File: src/rtl/ram_arb_rr2.sv
`default_nettype none
// +--------------------------------------------------------------------------+
// | ram_arb_rr2 : two-port single-cycle RAM arbiter, round-robin with locked  |
// |               bursts; define RAM_ARB_FIXED_PRIO_EN for fixed port-0 prio. |
// | Revision    : 1.0                                                         |
// +--------------------------------------------------------------------------+
module ram_arb_rr2 #(
  parameter int MAX_BURST = 4
) (
  input  logic        clk,
  input  logic        reset,
  input  logic        p0_req,
  input  logic        p0_write,
  input  logic        p0_lock,
  input  logic [11:0] p0_address,
  input  logic [15:0] p0_writedata,
  output logic        p0_gnt,
  output logic        p0_rvalid,
  output logic [15:0] p0_readdata,
  input  logic        p1_req,
  input  logic        p1_write,
  input  logic        p1_lock,
  input  logic [11:0] p1_address,
  input  logic [15:0] p1_writedata,
  output logic        p1_gnt,
  output logic        p1_rvalid,
  output logic [15:0] p1_readdata,
  output logic [11:0] ram_address,
  output logic        ram_write,
  output logic        ram_read,
  output logic [15:0] ram_writedata,
  input  logic [15:0] ram_readdata
);

  logic       w_gnt0, w_gnt1, w_any, w_gp, w_pick, w_wr;
  logic [1:0] rvalid_q;

`ifdef RAM_ARB_FIXED_PRIO_EN
  logic w_unused;
  assign w_unused = p0_lock ^ p1_lock;
  assign w_pick   = 1'b0;
`else
  localparam logic [3:0] C_MAX = 4'(MAX_BURST);

  logic       prio_q, prio_d;
  logic       last_v_q, last_v_d;
  logic       last_p_q, last_p_d;
  logic       lock_q, lock_d;
  logic [3:0] cnt_q, cnt_d;
  logic       w_other;

  // Port picked when both request: forced hand-over, then locked owner, then pointer.
  always_comb begin
    if (cnt_q >= C_MAX) begin
      w_pick = ~last_p_q;
    end else if (lock_q) begin
      w_pick = last_p_q;
    end else begin
      w_pick = prio_q;
    end
  end

  assign w_other = w_gp ? p0_req : p1_req;

  always_comb begin
    prio_d   = prio_q;
    last_v_d = last_v_q;
    last_p_d = last_p_q;
    lock_d   = lock_q;
    cnt_d    = cnt_q;
    if (w_any) begin
      if (last_v_q && (last_p_q == w_gp)) begin
        if (w_other && (cnt_q < C_MAX)) begin
          cnt_d = cnt_q + 4'd1;
        end
      end else begin
        cnt_d = {3'b000, w_other};
      end
      last_v_d = 1'b1;
      last_p_d = w_gp;
      lock_d   = w_gp ? p1_lock : p0_lock;
      prio_d   = ~w_gp;
    end else begin
      last_v_d = 1'b0;
      lock_d   = 1'b0;
      cnt_d    = 4'd0;
    end
  end

  always_ff @(posedge clk) begin
    if (reset) begin
      prio_q   <= 1'b0;
      last_v_q <= 1'b0;
      last_p_q <= 1'b0;
      lock_q   <= 1'b0;
      cnt_q    <= 4'd0;
    end else begin
      prio_q   <= prio_d;
      last_v_q <= last_v_d;
      last_p_q <= last_p_d;
      lock_q   <= lock_d;
      cnt_q    <= cnt_d;
    end
  end
`endif

  always_comb begin
    w_gnt0 = 1'b0;
    w_gnt1 = 1'b0;
    if (!reset) begin
      if (p0_req && p1_req) begin
        w_gnt0 = ~w_pick;
        w_gnt1 = w_pick;
      end else begin
        w_gnt0 = p0_req;
        w_gnt1 = p1_req;
      end
    end
  end

  assign w_any = w_gnt0 | w_gnt1;
  assign w_gp  = w_gnt1;
  assign w_wr  = w_gp ? p1_write : p0_write;

  assign p0_gnt        = w_gnt0;
  assign p1_gnt        = w_gnt1;
  assign ram_address   = w_gp ? p1_address : p0_address;
  assign ram_writedata = w_gp ? p1_writedata : p0_writedata;
  assign ram_write     = w_any & w_wr;
  assign ram_read      = w_any & ~w_wr;

  always_ff @(posedge clk) begin
    if (reset) begin
      rvalid_q <= 2'b00;
    end else begin
      rvalid_q <= {w_gnt1, w_gnt0};
    end
  end

  // Masked so a grant issued just before reset never completes.
  assign p0_rvalid   = rvalid_q[0] & ~reset;
  assign p1_rvalid   = rvalid_q[1] & ~reset;
  assign p0_readdata = ram_readdata;
  assign p1_readdata = ram_readdata;

endmodule
`default_nettype wire

File: config.mk
export PLATFORM = asap7
export DESIGN_NAME = ram_arb_rr2
export DESIGN_NICKNAME = d
export VERILOG_FILES = /design/src/rtl/ram_arb_rr2.sv
export SDC_FILE = /design/constraint.sdc
export NUM_CORES = 1
export LEC_CHECK = 0
export ABC_CLOCK_PERIOD_IN_PS = 243
export BUFFER_PORTS_ARGS = -buffer_cell BUFx2_ASAP7_75t_R
export CAP_MARGIN = 10
export CELL_PAD_IN_SITES_DETAIL_PLACEMENT = 0
export CELL_PAD_IN_SITES_GLOBAL_PLACEMENT = 1
export CORE_UTILIZATION = 24
export CORNER = BC
export CTS_CLUSTER_SIZE = 10
export DETAILED_ROUTE_END_ITERATION = 8
export HOLD_SLACK_MARGIN = 8.0
export PLACE_DENSITY_LB_ADDON = 0.1
export SLEW_MARGIN = 20
export SYNTH_ARGS = -nofsm -noshare
export SYNTH_HDL_FRONTEND = slang
export SYNTH_SLANG_ARGS = --single-unit
File: constraint.sdc
# times in ps, capacitances in fF
create_clock -name clk -period 243 [get_ports clk]
set_input_delay 24.3 -clock clk [delete_from_list [all_inputs] [get_ports clk]]
set_output_delay 24.3 -clock clk [all_outputs]
set_load 3 [all_outputs]
File: asap7_excerpts/config.mk
# Excerpt of asap7/config.mk
# The design's config.mk overrides what is set with ?=.
export DONT_USE_CELLS          = *x1p*_ASAP7* *xp*_ASAP7*
export DONT_USE_CELLS          += SDF* ICG*
export IO_PLACER_H             ?= M4
export IO_PLACER_V             ?= M5
export MIN_ROUTING_LAYER       ?= M2
export MIN_CLK_ROUTING_LAYER   ?= M4
export MAX_ROUTING_LAYER       ?= M7
File: asap7_excerpts/tech.lef
# Excerpt of asap7/lef/asap7_tech_1x_201209.lef
LAYER M2
  TYPE ROUTING ;
  DIRECTION HORIZONTAL ;
  WIDTH 0.018 ;
  PITCH 0.045 0.036 ;
END M2
LAYER M3
  TYPE ROUTING ;
  DIRECTION VERTICAL ;
  PITCH 0.036 ;
  WIDTH 0.018 ;
END M3
LAYER M4
  TYPE ROUTING ;
  DIRECTION HORIZONTAL ;
  PITCH 0.048 ;
  WIDTH 0.024 ;
END M4
LAYER M5
  TYPE ROUTING ;
  DIRECTION VERTICAL ;
  PITCH 0.048 ;
  WIDTH 0.024 ;
END M5
LAYER M6
  TYPE ROUTING ;
  DIRECTION HORIZONTAL ;
  PITCH 0.064 ;
  WIDTH 0.032 ;
END M6
LAYER M7
  TYPE ROUTING ;
  DIRECTION VERTICAL ;
  PITCH 0.064 ;
  WIDTH 0.032 ;
  TYPE ROUTING ;
  DIRECTION VERTICAL ;
END M7
# Excerpt of asap7/lef/asap7sc7p5t_28_R_1x_220121a.lef
SITE asap7sc7p5t
  CLASS CORE ;
  SIZE 0.054 BY 0.270 ;
END asap7sc7p5t
File: asap7_excerpts/setRC.tcl
# Excerpt of asap7/setRC.tcl
# Resistance in kohm and capacitance in fF, per um of wire. Final timing uses extracted values instead.
set_layer_rc -layer M2 -resistance 4.62311E-02 -capacitance 1.84542E-01
set_layer_rc -layer M3 -resistance 3.63251E-02 -capacitance 1.53955E-01
set_layer_rc -layer M4 -resistance 2.03083E-02 -capacitance 1.89434E-01
set_layer_rc -layer M5 -resistance 1.93005E-02 -capacitance 1.71593E-01
set_layer_rc -layer M6 -resistance 1.18619E-02 -capacitance 1.76146E-01
set_layer_rc -layer M7 -resistance 1.25311E-02 -capacitance 1.47030E-01
set_wire_rc -signal -resistance 3.23151E-02 -capacitance 1.73323E-01
set_wire_rc -clock -resistance 5.13971E-02 -capacitance 1.44549E-01
File: asap7_excerpts/cells.lib
/* An excerpt, not the whole library; the values are those that the flow read. It holds, for a
   selection of cell families, the type with the most total area after synthesis of run 1. It also
   covers part of the worst setup path after layout of run 1. Some of that path's arcs have their
   delay table, with only the index points near the path's slews and loads. Where several tables fit
   an arc's edges, the slowest sets its delay; tables that set no delay on this path are left out.
   Further tables are examples, with their first few index points only. All files have the units and
   conditions of the first. Everything else is left out. */
/* asap7/lib/NLDM/asap7sc7p5t_AO_RVT_FF_nldm_211120.lib.gz */
library (asap7sc7p5t_AO_RVT_FF_nldm_211120) {
  delay_model : table_lookup;
  capacitive_load_unit (1,ff);
  leakage_power_unit : "1pW";
  time_unit : "1ps";
  voltage_unit : "1V";
  input_threshold_pct_fall : 50;
  input_threshold_pct_rise : 50;
  nom_temperature : 0;
  nom_voltage : 0.77;
  output_threshold_pct_fall : 50;
  output_threshold_pct_rise : 50;
  slew_lower_threshold_pct_fall : 10;
  slew_lower_threshold_pct_rise : 10;
  slew_upper_threshold_pct_fall : 90;
  slew_upper_threshold_pct_rise : 90;
  operating_conditions (PVT_0P77V_0C) {
    process : 1;
    temperature : 0;
    voltage : 0.77;
  }
  lu_table_template (delay_template_7x7_x1) {
    variable_1 : input_net_transition;
    variable_2 : total_output_net_capacitance;
  }
  cell (AO21x2_ASAP7_75t_R) {
    area : 0.10206;
    leakage_power () {
      value : 117.924;
    }
    pin (Y) {
      direction : output;
      function : "(A1 * A2) + (B)";
      timing () {
        related_pin : "B";
        timing_sense : positive_unate;
        timing_type : combinational;
        when : "(!A1 * A2)";
        cell_fall (delay_template_7x7_x1) {
          index_1 ("5, 10");
          index_2 ("1.44, 2.88, 5.76");
          values ( \
            "18.1785, 20.662, 24.7912", \
            "19.3055, 21.7976, 25.9234" \
          );
        }
      }
    }
    pin (A1) {
      direction : input;
      capacitance : 0.619635;
      rise_capacitance : 0.619635;
      fall_capacitance : 0.612907;
    }
    pin (A2) {
      direction : input;
      capacitance : 0.635558;
      rise_capacitance : 0.635482;
      fall_capacitance : 0.635558;
    }
    pin (B) {
      direction : input;
      capacitance : 0.635811;
      rise_capacitance : 0.628616;
      fall_capacitance : 0.635811;
    }
  }
  cell (AO31x2_ASAP7_75t_R) {
    area : 0.23328;
    pin (Y) {
      direction : output;
      function : "(A1 * A2 * A3) + (B)";
      timing () {
        related_pin : "A2";
        timing_sense : positive_unate;
        timing_type : combinational;
        cell_rise (delay_template_7x7_x1) {
          index_1 ("5, 10");
          index_2 ("2.88, 5.76, 11.52");
          values ( \
            "18.3227, 22.7057, 30.6654", \
            "19.3087, 23.6916, 31.6592" \
          );
        }
      }
    }
    pin (A1) {
      direction : input;
      capacitance : 1.23661;
      rise_capacitance : 1.22024;
      fall_capacitance : 1.23661;
    }
    pin (A2) {
      direction : input;
      capacitance : 1.15767;
      rise_capacitance : 1.15767;
      fall_capacitance : 1.15603;
    }
    pin (A3) {
      direction : input;
      capacitance : 1.1476;
      rise_capacitance : 1.1476;
      fall_capacitance : 1.14603;
    }
    pin (B) {
      direction : input;
      capacitance : 0.995971;
      rise_capacitance : 0.995971;
      fall_capacitance : 0.99529;
    }
  }
}
/* asap7/lib/NLDM/asap7sc7p5t_INVBUF_RVT_FF_nldm_220122.lib.gz */
library (asap7sc7p5t_INVBUF_RVT_FF_nldm_211120) {
  lu_table_template (delay_template_7x7_x1) {
    variable_1 : input_net_transition;
    variable_2 : total_output_net_capacitance;
  }
  cell (BUFx2_ASAP7_75t_R) {
    area : 0.0729;
    leakage_power () {
      value : 86.9786;
    }
    pin (Y) {
      direction : output;
      function : "A";
      timing () {
        related_pin : "A";
        timing_sense : positive_unate;
        timing_type : combinational;
        cell_fall (delay_template_7x7_x1) {
          index_1 ("5, 10");
          index_2 ("1.44, 2.88, 5.76, 11.52");
          values ( \
            "13.3951, 15.6055, 19.421, 26.363", \
            "15.033, 17.2451, 21.0313, 27.9712" \
          );
        }
      }
    }
    pin (A) {
      direction : input;
      capacitance : 0.577042;
      rise_capacitance : 0.577042;
      fall_capacitance : 0.576706;
    }
  }
  cell (INVx5_ASAP7_75t_R) {
    area : 0.10206;
    pin (Y) {
      direction : output;
      function : "!A";
      timing () {
        related_pin : "A";
        timing_sense : negative_unate;
        timing_type : combinational;
        cell_fall (delay_template_7x7_x1) {
          index_1 ("10, 20");
          index_2 ("11.52, 23.04, 46.08, 92.16");
          values ( \
            "9.98421, 15.3838, 26.2442, 47.8153", \
            "12.7441, 18.609, 29.4191, 51.0346" \
          );
        }
      }
    }
    pin (A) {
      direction : input;
      capacitance : 3.22842;
      rise_capacitance : 3.22842;
      fall_capacitance : 3.22213;
    }
  }
}
/* asap7/lib/NLDM/asap7sc7p5t_SIMPLE_RVT_FF_nldm_211120.lib.gz */
library (asap7sc7p5t_SIMPLE_RVT_FF_nldm_250407) {
  lu_table_template (delay_template_7x7) {
    variable_1 : input_net_transition;
    variable_2 : total_output_net_capacitance;
  }
  power_lut_template (power_template_7x7) {
    variable_1 : input_transition_time;
    variable_2 : total_output_net_capacitance;
  }
  cell (AND2x2_ASAP7_75t_R) {
    area : 0.08748;
    cell_leakage_power : 91.3895;
    leakage_power () {
      value : 91.3895;
    }
    pin (Y) {
      direction : output;
      function : "(A * B)";
      timing () {
        related_pin : "B";
        timing_sense : positive_unate;
        timing_type : combinational;
        cell_fall (delay_template_7x7) {
          index_1 ("20, 40, 80, 160");
          index_2 ("1.44, 2.88");
          values ( \
            "18.7696, 20.9977", \
            "23.5796, 25.9486", \
            "30.38, 32.9329", \
            "40.1348, 43.0062" \
          );
        }
      }
      internal_power () {
        related_pin : "B";
        rise_power (power_template_7x7) {
          index_1 ("5, 10, 20");
          index_2 ("1.44, 2.88");
          values ( \
            "0.577474, 0.596758", \
            "0.568742, 0.585598", \
            "0.557753, 0.568179" \
          );
        }
      }
    }
    pin (A) {
      direction : input;
      capacitance : 0.565527;
      rise_capacitance : 0.565527;
      fall_capacitance : 0.554236;
    }
    pin (B) {
      direction : input;
      capacitance : 0.577011;
      rise_capacitance : 0.576139;
      fall_capacitance : 0.577011;
    }
  }
  cell (NAND2x2_ASAP7_75t_R) {
    area : 0.1458;
    pin (Y) {
      direction : output;
      function : "(!A) + (!B)";
      timing () {
        related_pin : "A";
        timing_sense : negative_unate;
        timing_type : combinational;
        cell_rise (delay_template_7x7) {
          index_1 ("20, 40, 80");
          index_2 ("2.88, 5.76");
          values ( \
            "14.6549, 18.7669", \
            "19.5022, 24.8643", \
            "26.5498, 33.5988" \
          );
        }
      }
    }
    pin (A) {
      direction : input;
      capacitance : 2.09909;
      rise_capacitance : 2.09909;
      fall_capacitance : 2.03619;
    }
    pin (B) {
      direction : input;
      capacitance : 2.22176;
      rise_capacitance : 2.21795;
      fall_capacitance : 2.22176;
    }
  }
}
/* asap7/lib/NLDM/asap7sc7p5t_SEQ_RVT_FF_nldm_220123.lib */
library (asap7sc7p5t_SEQ_RVT_FF_nldm_220123) {
  lu_table_template (delay_template_7x7) {
    variable_1 : input_net_transition;
    variable_2 : total_output_net_capacitance;
  }
  power_lut_template (passive_power_template_7x1) {
    variable_1 : input_transition_time;
  }
  cell (DFFHQNx1_ASAP7_75t_R) {
    area : 0.2916;
    leakage_power () {
      value : 150.698;
    }
    pin (QN) {
      direction : output;
      function : "IQN";
      timing () {
        related_pin : "CLK";
        timing_sense : non_unate;
        timing_type : rising_edge;
        cell_fall (delay_template_7x7) {
          index_1 ("10, 20");
          index_2 ("1.44, 2.88, 5.76, 11.52");
          values ( \
            "37.3171, 43.095, 51.954, 66.7169", \
            "40.0331, 45.8049, 54.6668, 69.46" \
          );
        }
      }
    }
    pin (CLK) {
      direction : input;
      capacitance : 0.52201;
      rise_capacitance : 0.517449;
      fall_capacitance : 0.52201;
      internal_power () {
        when : "(!D * !QN)";
        fall_power (passive_power_template_7x1) {
          index_1 ("5, 10, 20");
          values ( \
            "0.729938, 0.724046, 0.718802" \
          );
        }
      }
    }
    pin (D) {
      direction : input;
      capacitance : 0.62135;
      rise_capacitance : 0.62135;
      fall_capacitance : 0.619256;
    }
    ff (IQN,IQNN) {
      clocked_on : "CLK";
      next_state : "!D";
    }
  }
}
# Cells and area after synthesis of run 1, for the excerpt's cell types
# lib_cell count area_um2
set synth_cell_usage {}
lappend synth_cell_usage {AND2x2 37 3.237}
lappend synth_cell_usage {DFFHQNx1 10 2.916}
lappend synth_cell_usage {AO21x2 28 2.858}
lappend synth_cell_usage {BUFx2 34 2.479}
lappend synth_cell_usage {AO31x2 1 0.233}
lappend synth_cell_usage {NAND2x2 1 0.146}
lappend synth_cell_usage {{types not in the excerpt (21)} 54 5.424}
lappend synth_cell_usage {total 165 17.292}

# Worst setup path after layout of run 1, arc by arc
# Loads are pin plus wire capacitance. Wire resistance can move a delay away from a plain table lookup.
dict set report layout_launch {
  path_kind {register -> output}
  launch_clk_at_ps 29.0
}
# lib_cell arc edges input_wire_delay_ps input_slew_ps fanout output_load_fF arc_delay_ps out_arrival_ps
set layout_path_arcs {}
lappend layout_path_arcs {DFFHQNx1 {CLK to QN} {rise to fall} 0.0 14.1 2 2.91 44.1 73.1}
lappend layout_path_arcs {NAND2x2 {A to Y} {fall to rise} 0.4 25.3 4 3.60 16.9 90.4}
lappend layout_path_arcs {AO211x2 {B to Y} {rise to rise} 0.4 19.5 1 1.21 21.3 112.2}
lappend layout_path_arcs {AO31x2 {A2 to Y} {rise to rise} 0.1 9.0 2 4.66 21.7 133.9}
lappend layout_path_arcs {INVx5 {A to Y} {rise to fall} 0.3 19.8 31 23.16 12.9 147.2}
lappend layout_path_arcs {AND2x2 {B to Y} {fall to fall} 11.0 45.2 1 0.71 23.2 181.5}
lappend layout_path_arcs {AO21x2 {B to Y} {fall to fall} 0.1 6.7 1 0.69 17.3 198.8}
lappend layout_path_arcs {BUFx2 {A to Y} {fall to fall} 0.1 7.0 1 3.48 16.8 215.6}
dict set report layout_capture {
  arrival_time_ps 216.2
  required_time_ps 218.7
  setup_slack_ps 2.5
}

==> impl_metrics.tcl, run 1 <==
set metrics [dict create \
    netlist.area_leader.share_pct 18.7 \
    drv_slew 0 \
    synth-main-ff-cell "DFFHQNx1" \
    reg2regPathDepth 6 \
    start_util_pct 24.5 \
    yosys_warnings 1 \
    grt_start_max_net_pins 32 \
    antenna_cells 0 \
    crit_fanout 31 \
    reg2reg_to "lock_q" \
    clk_pin_slew_worst_paths_ps 14 \
    die_w_um 10.5 \
    vdd_drop_max_v 0.00109 \
    io_buffers 97 \
    max_freq_ghz 4.16 \
    critPathTopFamily "compound AO/OA/AOI/OAI gates" \
    grt_setup_unrepaired "yes" \
    r2r_setup_slack_ps 71 \
    status "finished, final reports clean" \
    arrival_ps 216 \
    required_ps 219 \
    post-place-ws_ps 25.2 \
    hold_buffers 0 \
    slowest_stage "DFFHQNx1" \
    hold_violations 0 \
    hpwl_um 419 \
    grt_pass1_vias 1617 \
    root_buffer "BUFx2" \
    clk_latency_ps 29 \
    hp-start "p0_req" \
    sw_frac_of_total_pct 34.0 \
    dpl.cell_count 285 \
    r2r_start "cnt_q[3]" \
    drive_above_1_share_pct 81.2 \
    crit_type "register to primary output" \
    vias_per_cell 5.42 \
    first_pass_iters 2 \
    hold_class "input pin to register" \
    numCtsBuffers 3 \
    fin_crit_ps 240 \
    power_density_mw_per_mm2 9550 \
    crit_chain "NAND2x2 > AO211x2 > AO31x2 > INVx5 > AND2x2 > AO21x2 > BUFx2" \
    fin_area_um2 23.6 \
    p_seq_share_pct 30.0 \
    ys_types 27 \
    cts.sink_count 10 \
    syn_nets 245 \
    cts_tree "done" \
    area.growth.synth_to_final_pct 36.8 \
    final_nets 311 \
    p_int_w 0.000149 \
    yosysSeqAreaShare_pct 16.9 \
    row_count 31 \
    finalClockSkew_ps 1.62 \
    gp_congestion 0.553 \
    overflow 0 \
    syn-cell-area_um2 17.3 \
    fin_ws_ps 2.51 \
    drt_iter0_drc 24 \
    ys_ff_latch 10 \
    hold_depth 2 \
    antenna_left 0 \
    timing.final.crit_share_pct 99.0 \
    synth_cells 165 \
    n_fill_cell 395 \
    cp_num_buf_inv 2 \
    track_usage_pct 5.47 \
    pin_count 146 \
    drt_wl_total_um 491 \
    finalSetupViolCount 0 \
    crit_path_max_incr_delay_ps 44 \
    yosys-top-cells-count "AND2x2, BUFx2, AO21x2, DFFHQNx1, INVx1" \
    synth_area_leaders "AND2x2, DFFHQNx1, AO21x2, BUFx2, OA21x2" \
    avgSynthCellArea_um2 0.105 \
    num_vias 1577 \
    comb_power_share_pct 53.4 \
    core_um2 70.5 \
    min_to "rvalid_q[0]" \
    cp-start-kind "register" \
    synthArstFlopShare_pct 0 \
    place_area_um2 23.0 \
    drc 0 \
    synth_most_common_cell "AND2x2" \
    clockPowerShare_pct 16.6 \
    critPathCaptureType "primary output" \
    drt-wirelength-per-cell_um 1.69 \
    maxCapViolations 0 \
    max_slew_margin_pct 85.1 \
    fp.dieArea_um2 110 \
    p_sw_w 0.0000768 \
    fin_cells 291 \
    tightest_slew_ps 47.8 \
    p_leak_nw 14.8 \
    die_y_um 10.5 \
    htreeDepth 1 \
    synth_area_leader_cell "AND2x2" \
    clockBufferDepth 2 \
    grt_first_pass_wirelength_um 764 \
]
-- placed cells by master (no fill, tap or decap), types with 2 or more instances in the layout --
cell type / synthesis / layout
INVx1: 10 / 10
AND2x2: 37 / 35
AND3x1: 2 / 2
BUFx3: 3 / 4
NOR2x1: 5 / 5
INVx2: 2 / 2
AND4x1: 4 / 4
NAND2x1: 2 / 2
AOI211x1: 2 / 2
AO21x1: 4 / 4
OA211x2: 2 / 2
DFFHQNx1: 10 / 10
AO211x2: 2 / 2
AO21x2: 28 / 28
OA21x2: 5 / 5
BUFx2: 34 / 100
AND2x4: 0 / 2
-- worst reg2reg max path: cells and delay by family, from the launching register on --
kind,cells,stage delay (ps)
flops,1,44
compound gates,3,58
simple gates,2,41
buf+inv,1,22
-- per-stage QoR --
stage	util (%)	hold slack [ps]	TNS, ps	power (W)
2_1_floorplan	-	34.0	0	0.000168
3_3_place_gp	32.6	48.5	0	0.000191
3_5_place_dp	32.6	48.7	0	0.000189
4_1_cts	33.1	20.3	0	0.000226
5_1_grt	33.5	20.2	-0.723	0.000234
6_report	33.5	20.5	0	0.000226
-- layout make-up --
class                      instances  area, µm²  area share [%]
clock buffer                       3      0.219           0.925
sequential                        10       2.92            12.3
multi-input combinational        101       10.4            44.1
tap                               62       1.81            7.64
inverter                          13      0.656            2.77
timing repair buffer             102       7.63            32.2
-- repair_timing --
| action | 4_1_cts | 5_1_grt |
|---|---|---|
| pin swaps | 0 | 1 |
| endpoints found under the setup margin | 30 | 29 |
| setup buffers | 2 | 1 |
| gates resized for setup | 1 | 4 |
-- routing by layer --
layer	global-route usage, %	routed length [µm]
M2	9.55	161
M3	7.84	162
M4	6.47	111
M5	3.94	55
M6	0.0586	0
M7	0	0
-- how the worst max path moves through the flow --
stage / from / to / slack, ps / cells after the start
after floorplan: cnt_q[2] / ram_address[0] / 50 / 7
after global placement: cnt_q[2] / ram_write / 27 / 7
after detailed placement: cnt_q[2] / ram_write / 25 / 7
after CTS: cnt_q[3] / ram_write / 2 / 7
after global routing: cnt_q[3] / ram_write / -0.7 / 7
final: cnt_q[3] / ram_writedata[4] / 3 / 7
-- kinds of logic (layout without fill, tap and decap cells) --
logic type	Yosys count	in the layout	share of synthesized area (%)
compound gates	46	46	30.3
xor+xnor	1	1	0.927
buf+inv	54	118	23.5
flops	10	10	16.9
simple gates	54	54	28.4
-- sequential cells by signal (all words and copies together), names as in the netlist --
register and count:
cnt_q 4, last_p_q 1, last_v_q 1, lock_q 1
prio_q 1, rvalid_q 2
-- power by group through the flow --
stage / clock network, W / registers (W) / logic, W
after global routing: 0.0000401 / 0.0000678 / 0.000126
after detailed placement: 0 / 0.0000695 / 0.000120
after global placement: 0 / 0.0000696 / 0.000121
after floorplan: 0 / 0.0000689 / 0.0000991
after CTS: 0.0000380 / 0.0000677 / 0.000120
final: 0.0000374 / 0.0000677 / 0.000121
Note: power is estimated with default switching activity, not from simulation.
==> run 2, diff against run 1 <==
--- a/config.mk
+++ b/config.mk
@@ -15,8 +15,9 @@
 export CTS_CLUSTER_SIZE = 10
 export DETAILED_ROUTE_END_ITERATION = 8
 export HOLD_SLACK_MARGIN = 8.0
-export PLACE_DENSITY_LB_ADDON = 0.1
+export PLACE_DENSITY = 0.84
 export SLEW_MARGIN = 20
 export SYNTH_ARGS = -nofsm -noshare
 export SYNTH_HDL_FRONTEND = slang
 export SYNTH_SLANG_ARGS = --single-unit
+export TNS_END_PERCENT = 10
==> impl_metrics.tcl, run 2 (synthesized netlist as in run 1, its figures left out) <==
set metrics [dict create \
    status "finished, final reports clean" \
    overflow 0 \
    row_count 31 \
    arrival_ps 216 \
    largest-register "cnt_q" \
    crit_fanout 31 \
    use_m4_pct 4.34 \
    gr-max-usage-layer "M2" \
    hpwl_um 356 \
    finalSetupViolCount 0 \
    htreeDepth 1 \
    antenna_cells 0 \
    required_ps 219 \
    numCtsBuffers 3 \
    drive_above_1_share_pct 81.5 \
    drt-wirelength-per-cell_um 1.47 \
    mostFrequentLayoutCells "BUFx2, AND2x2, AO21x2, INVx1, DFFHQNx1" \
    final_nets 309 \
    layout_commonest_cell "BUFx2" \
    crit_path_max_incr_delay_ps 46 \
    clk_latency_ps 29 \
    slowest_stage "DFFHQNx1" \
    drc 0 \
    largest_registers "cnt_q x4, rvalid_q x2" \
    place_area_um2 22.9 \
    hold_violations 0 \
    max_slew_margin_pct 86.1 \
    fin_setup_tns_ps 0 \
    use_m2_pct 8.11 \
    first_pass_iters 2 \
    fin_crit_ps 240 \
    hold_ws_ps 20.4 \
    crit_chain "NAND2x2 > AO211x2 > AO31x2 > INVx4 > AND2x2 > AO21x2 > BUFx2" \
    finalPower_w 0.000223 \
    critPathCaptureType "primary output" \
    cts_tree "done" \
    clockBufferDepth 2 \
    crit_type "register to primary output" \
    vias_per_cell 5.31 \
    use_m3_pct 7.50 \
    num_vias 1536 \
    hold_class "input pin to register" \
    core_um2 70.5 \
    tightest_slew_ps 44.5 \
    power_density_mw_per_mm2 9560 \
    cp-start-kind "register" \
    cts.sink_count 10 \
    grt_setup_unrepaired "yes" \
    n_fill_cell 338 \
    grt_start_max_net_pins 32 \
    area.growth.synth_to_final_pct 35.1 \
    pin_count 146 \
    largest_reg_flops 4 \
    gp_congestion 0.555 \
    root_buffer "BUFx2" \
    maxCapViolations 0 \
    dpl.cell_count 284 \
    clk_pin_slew_worst_paths_ps 14 \
    drt_iter0_drc 26 \
    io_buffers 97 \
    grt_first_pass_wirelength_um 670 \
    vdd_drop_max_v 0.00129 \
    drv_slew 0 \
    fp.dieArea_um2 110 \
    drt_wl_total_um 426 \
    antenna_left 0 \
    fin_area_um2 23.4 \
    finalClockSkew_ps 1.87 \
    track_usage_pct 4.66 \
    fin_cells 289 \
    die_y_um 10.5 \
    start_util_pct 24.5 \
    max_freq_ghz 4.17 \
    die_w_um 10.5 \
    grt_pass1_vias 1608 \
    timing.final.crit_share_pct 98.7 \
    p_leak_nw 14.3 \
]
[run 2: cell count changes in the layout (fill, tap and decap cells not counted), sizes merged]
cell  change
BUF       -2
[run 2: layout make-up]
cell class,count,area (µm²),area share [%]
tap,62,1.81,7.74
multi-input combinational,101,10.3,44.1
clock buffer,3,0.219,0.936
sequential,10,2.93,12.5
inverter,13,0.642,2.75
timing repair buffer,100,7.45,31.9
[run 2: layer usage]
layer | vias to the layer above | wire length (µm)
M6 | 0 | 0
M7 | - | 0
M4 | 89 | 79
M5 | 9 | 54
M1 | 632 | -
M3 | 130 | 152
M2 | 676 | 138
[run 2: timing repair]
item	CTS	global route
pin swaps	0	1
endpoints found under the setup margin	30	28
hold buffers	0	0
setup buffers	1	1
resized for setup	2	1
[run 2: through the flow]
step	setup slack [ps]	util [%]
4_1_cts	0.375	32.9
6_report	3.13	33.1
2_1_floorplan	50.5	-
3_5_place_dp	27.9	32.4
5_1_grt	-2.42	33.1
3_3_place_gp	29.4	32.4
[run 2: power breakdown]
part | internal, W | switching, W | leakage (nW) | total [W]
clock network | 0.0000166 | 0.0000204 | 0.130 | 0.0000370
logic | 0.0000658 | 0.0000520 | 12.5 | 0.000118
registers | 0.0000656 | 0.00000270 | 1.66 | 0.0000684
[run 2: worst paths after layout]
check,from,end,slack (ps),cells past startpoint
min,p0_req,rvalid_q[0],20,2
max reg2reg,cnt_q[3],lock_q,70,6
max,cnt_q[3],ram_address[3],3,7
min reg2reg,cnt_q[1],cnt_q[2],48,2
[run 2: worst max-delay path: cells and delay by family, from the launching register on]
family,cells,cell delay [ps]
AOI/OAI and AO/OA,3,60
buffers and inverters,2,33
DFF,1,46
and+or+nand+nor,2,40
==> run 3, diff against run 2 <==
--- a/config.mk
+++ b/config.mk
@@ -15,7 +15,7 @@
 export CTS_CLUSTER_SIZE = 10
 export DETAILED_ROUTE_END_ITERATION = 8
 export HOLD_SLACK_MARGIN = 8.0
-export PLACE_DENSITY = 0.84
+export PLACE_DENSITY = 0.92
 export SLEW_MARGIN = 20
 export SYNTH_ARGS = -nofsm -noshare
 export SYNTH_HDL_FRONTEND = slang
==> impl_metrics.tcl, run 3 (synthesized netlist as in run 1, its figures left out) <==
set metrics [dict create \
    status "finished, final reports clean" \
    place_area_um2 22.9 \
    antenna_left 0 \
    fin_area_um2 24.8 \
    cts_tree "done" \
    crit_fanout 8 \
    antenna_cells 0 \
    required_ps 219 \
    cts.sink_count 10 \
    n_fill_cell 343 \
    vias_per_cell 5.32 \
    finalClockSkew_ps 1.70 \
    p_leak_nw 16.2 \
    finalSetupViolCount 0 \
    fin_crit_ps 237 \
    power_density_mw_per_mm2 9810 \
    root_buffer "BUFx2" \
    fin_cells 299 \
    cp-start-kind "register" \
    first_pass_iters 2 \
    drive_above_1_share_pct 82.7 \
    final_nets 318 \
    hold_violations 0 \
    htreeDepth 1 \
    layout_commonest_cell "BUFx2" \
    grt_start_max_net_pins 17 \
    gp_congestion 0.551 \
    start_util_pct 24.5 \
    fin_setup_tns_ps 0 \
    core_um2 70.5 \
    row_count 31 \
    numCtsBuffers 3 \
    hold_buffers 0 \
    fin_util_pct 35.2 \
    clk_latency_ps 30 \
    largest-register "cnt_q" \
    largest_reg_flops 4 \
    tightest_slew_ps 34.4 \
    vdd_drop_max_v 0.00185 \
    hold_ws_ps 19.7 \
    critPathCaptureType "primary output" \
    fp.dieArea_um2 110 \
    timing.final.crit_share_pct 97.6 \
    drt-wirelength-per-cell_um 1.53 \
    clockBufferDepth 2 \
    clk_pin_slew_worst_paths_ps 15 \
    grt_pass1_vias 1694 \
    io_buffers 97 \
    track_usage_pct 4.87 \
    area.growth.synth_to_final_pct 43.5 \
    hold_class "input pin to register" \
    die_w_um 10.5 \
    drc 0 \
    max_freq_ghz 4.22 \
    hpwl_um 358 \
    overflow 0 \
    maxCapViolations 0 \
    drt_iter0_drc 9 \
    dpl.cell_count 284 \
    grt_first_pass_wirelength_um 698 \
    drv_slew 0 \
    largest_registers "cnt_q x4, rvalid_q x2" \
    max_slew_margin_pct 89.3 \
    pin_count 146 \
    die_y_um 10.5 \
    drt_wl_total_um 458 \
    mostFrequentLayoutCells "BUFx2, AND2x2, AO21x2, INVx1, DFFHQNx1" \
    crit_type "register to primary output" \
    arrival_ps 213 \
    num_vias 1590 \
]
[run 3: cell types whose count changed in the layout (fill, tap and decap cells not counted), sizes merged]
cell | previous run | this run
INV | 13 | 16
BUF | 103 | 110
[run 3: worst paths after layout]
check            from        endpoint  slack (ps)  depth (start not counted)
min reg2reg  cnt_q[3]        cnt_q[3]          49                          2
min            p0_req     rvalid_q[0]          20                          2
max          cnt_q[2]  ram_address[4]           6                          9
max reg2reg  cnt_q[2]          lock_q          61                          7
[run 3: area by class of cell]
class | instances | area (µm²) | share of cell area, %
multi-input cells | 101 | 10.5 | 42.2
flip-flops and latches | 10 | 2.95 | 11.9
clock buffers | 4 | 0.335 | 1.35
inverters | 13 | 0.656 | 2.64
repair inverters | 3 | 0.277 | 1.12
repair buffers | 106 | 8.31 | 33.5
well taps | 62 | 1.81 | 7.29
[run 3: power by group]
part	internal (W)	switching, W
Sequential	0.0000655	0.00000286
Clock	0.0000264	0.0000226
Combinational	0.0000709	0.0000550
[run 3: per-layer routing]
| layer | vias up | wire [µm] | track usage (%) |
|---|---|---|---|
| M1 | 651 | - | - |
| M2 | 703 | 146 | 7.98 |
| M3 | 132 | 180 | 8.66 |
| M4 | 83 | 80 | 4.81 |
| M5 | 21 | 49 | 2.60 |
| M6 | 0 | 1 | 0.410 |
| M7 | - | 0 | 0 |
[run 3: what timing repair did]
action                                  4_1_cts  5_1_grt
cloned                                        2        2
pin swaps                                     1        2
endpoints found under the setup margin       30       30
resized for setup                             6       13
setup buffers                                 2        5
[run 3: worst max-delay path, cell delays in order, from the launching register on]
cell and delay (ps):
DFFHQNx2 49, NAND2x2 16, BUFx6f 14, NAND2x1 6, AO31x2 19, BUFx6f 15, BUFx12f 13, BUFx6f 14
AO21x2 17, BUFx2 17
[run 3: per-stage QoR]
stage                     worst slack [ps]  total power, W
after global routing                -0.608        0.000252
after CTS                            -1.35        0.000240
after detailed placement              26.1        0.000188
final                                 5.86        0.000243
after floorplan                       50.5        0.000168
after global placement                27.8        0.000188
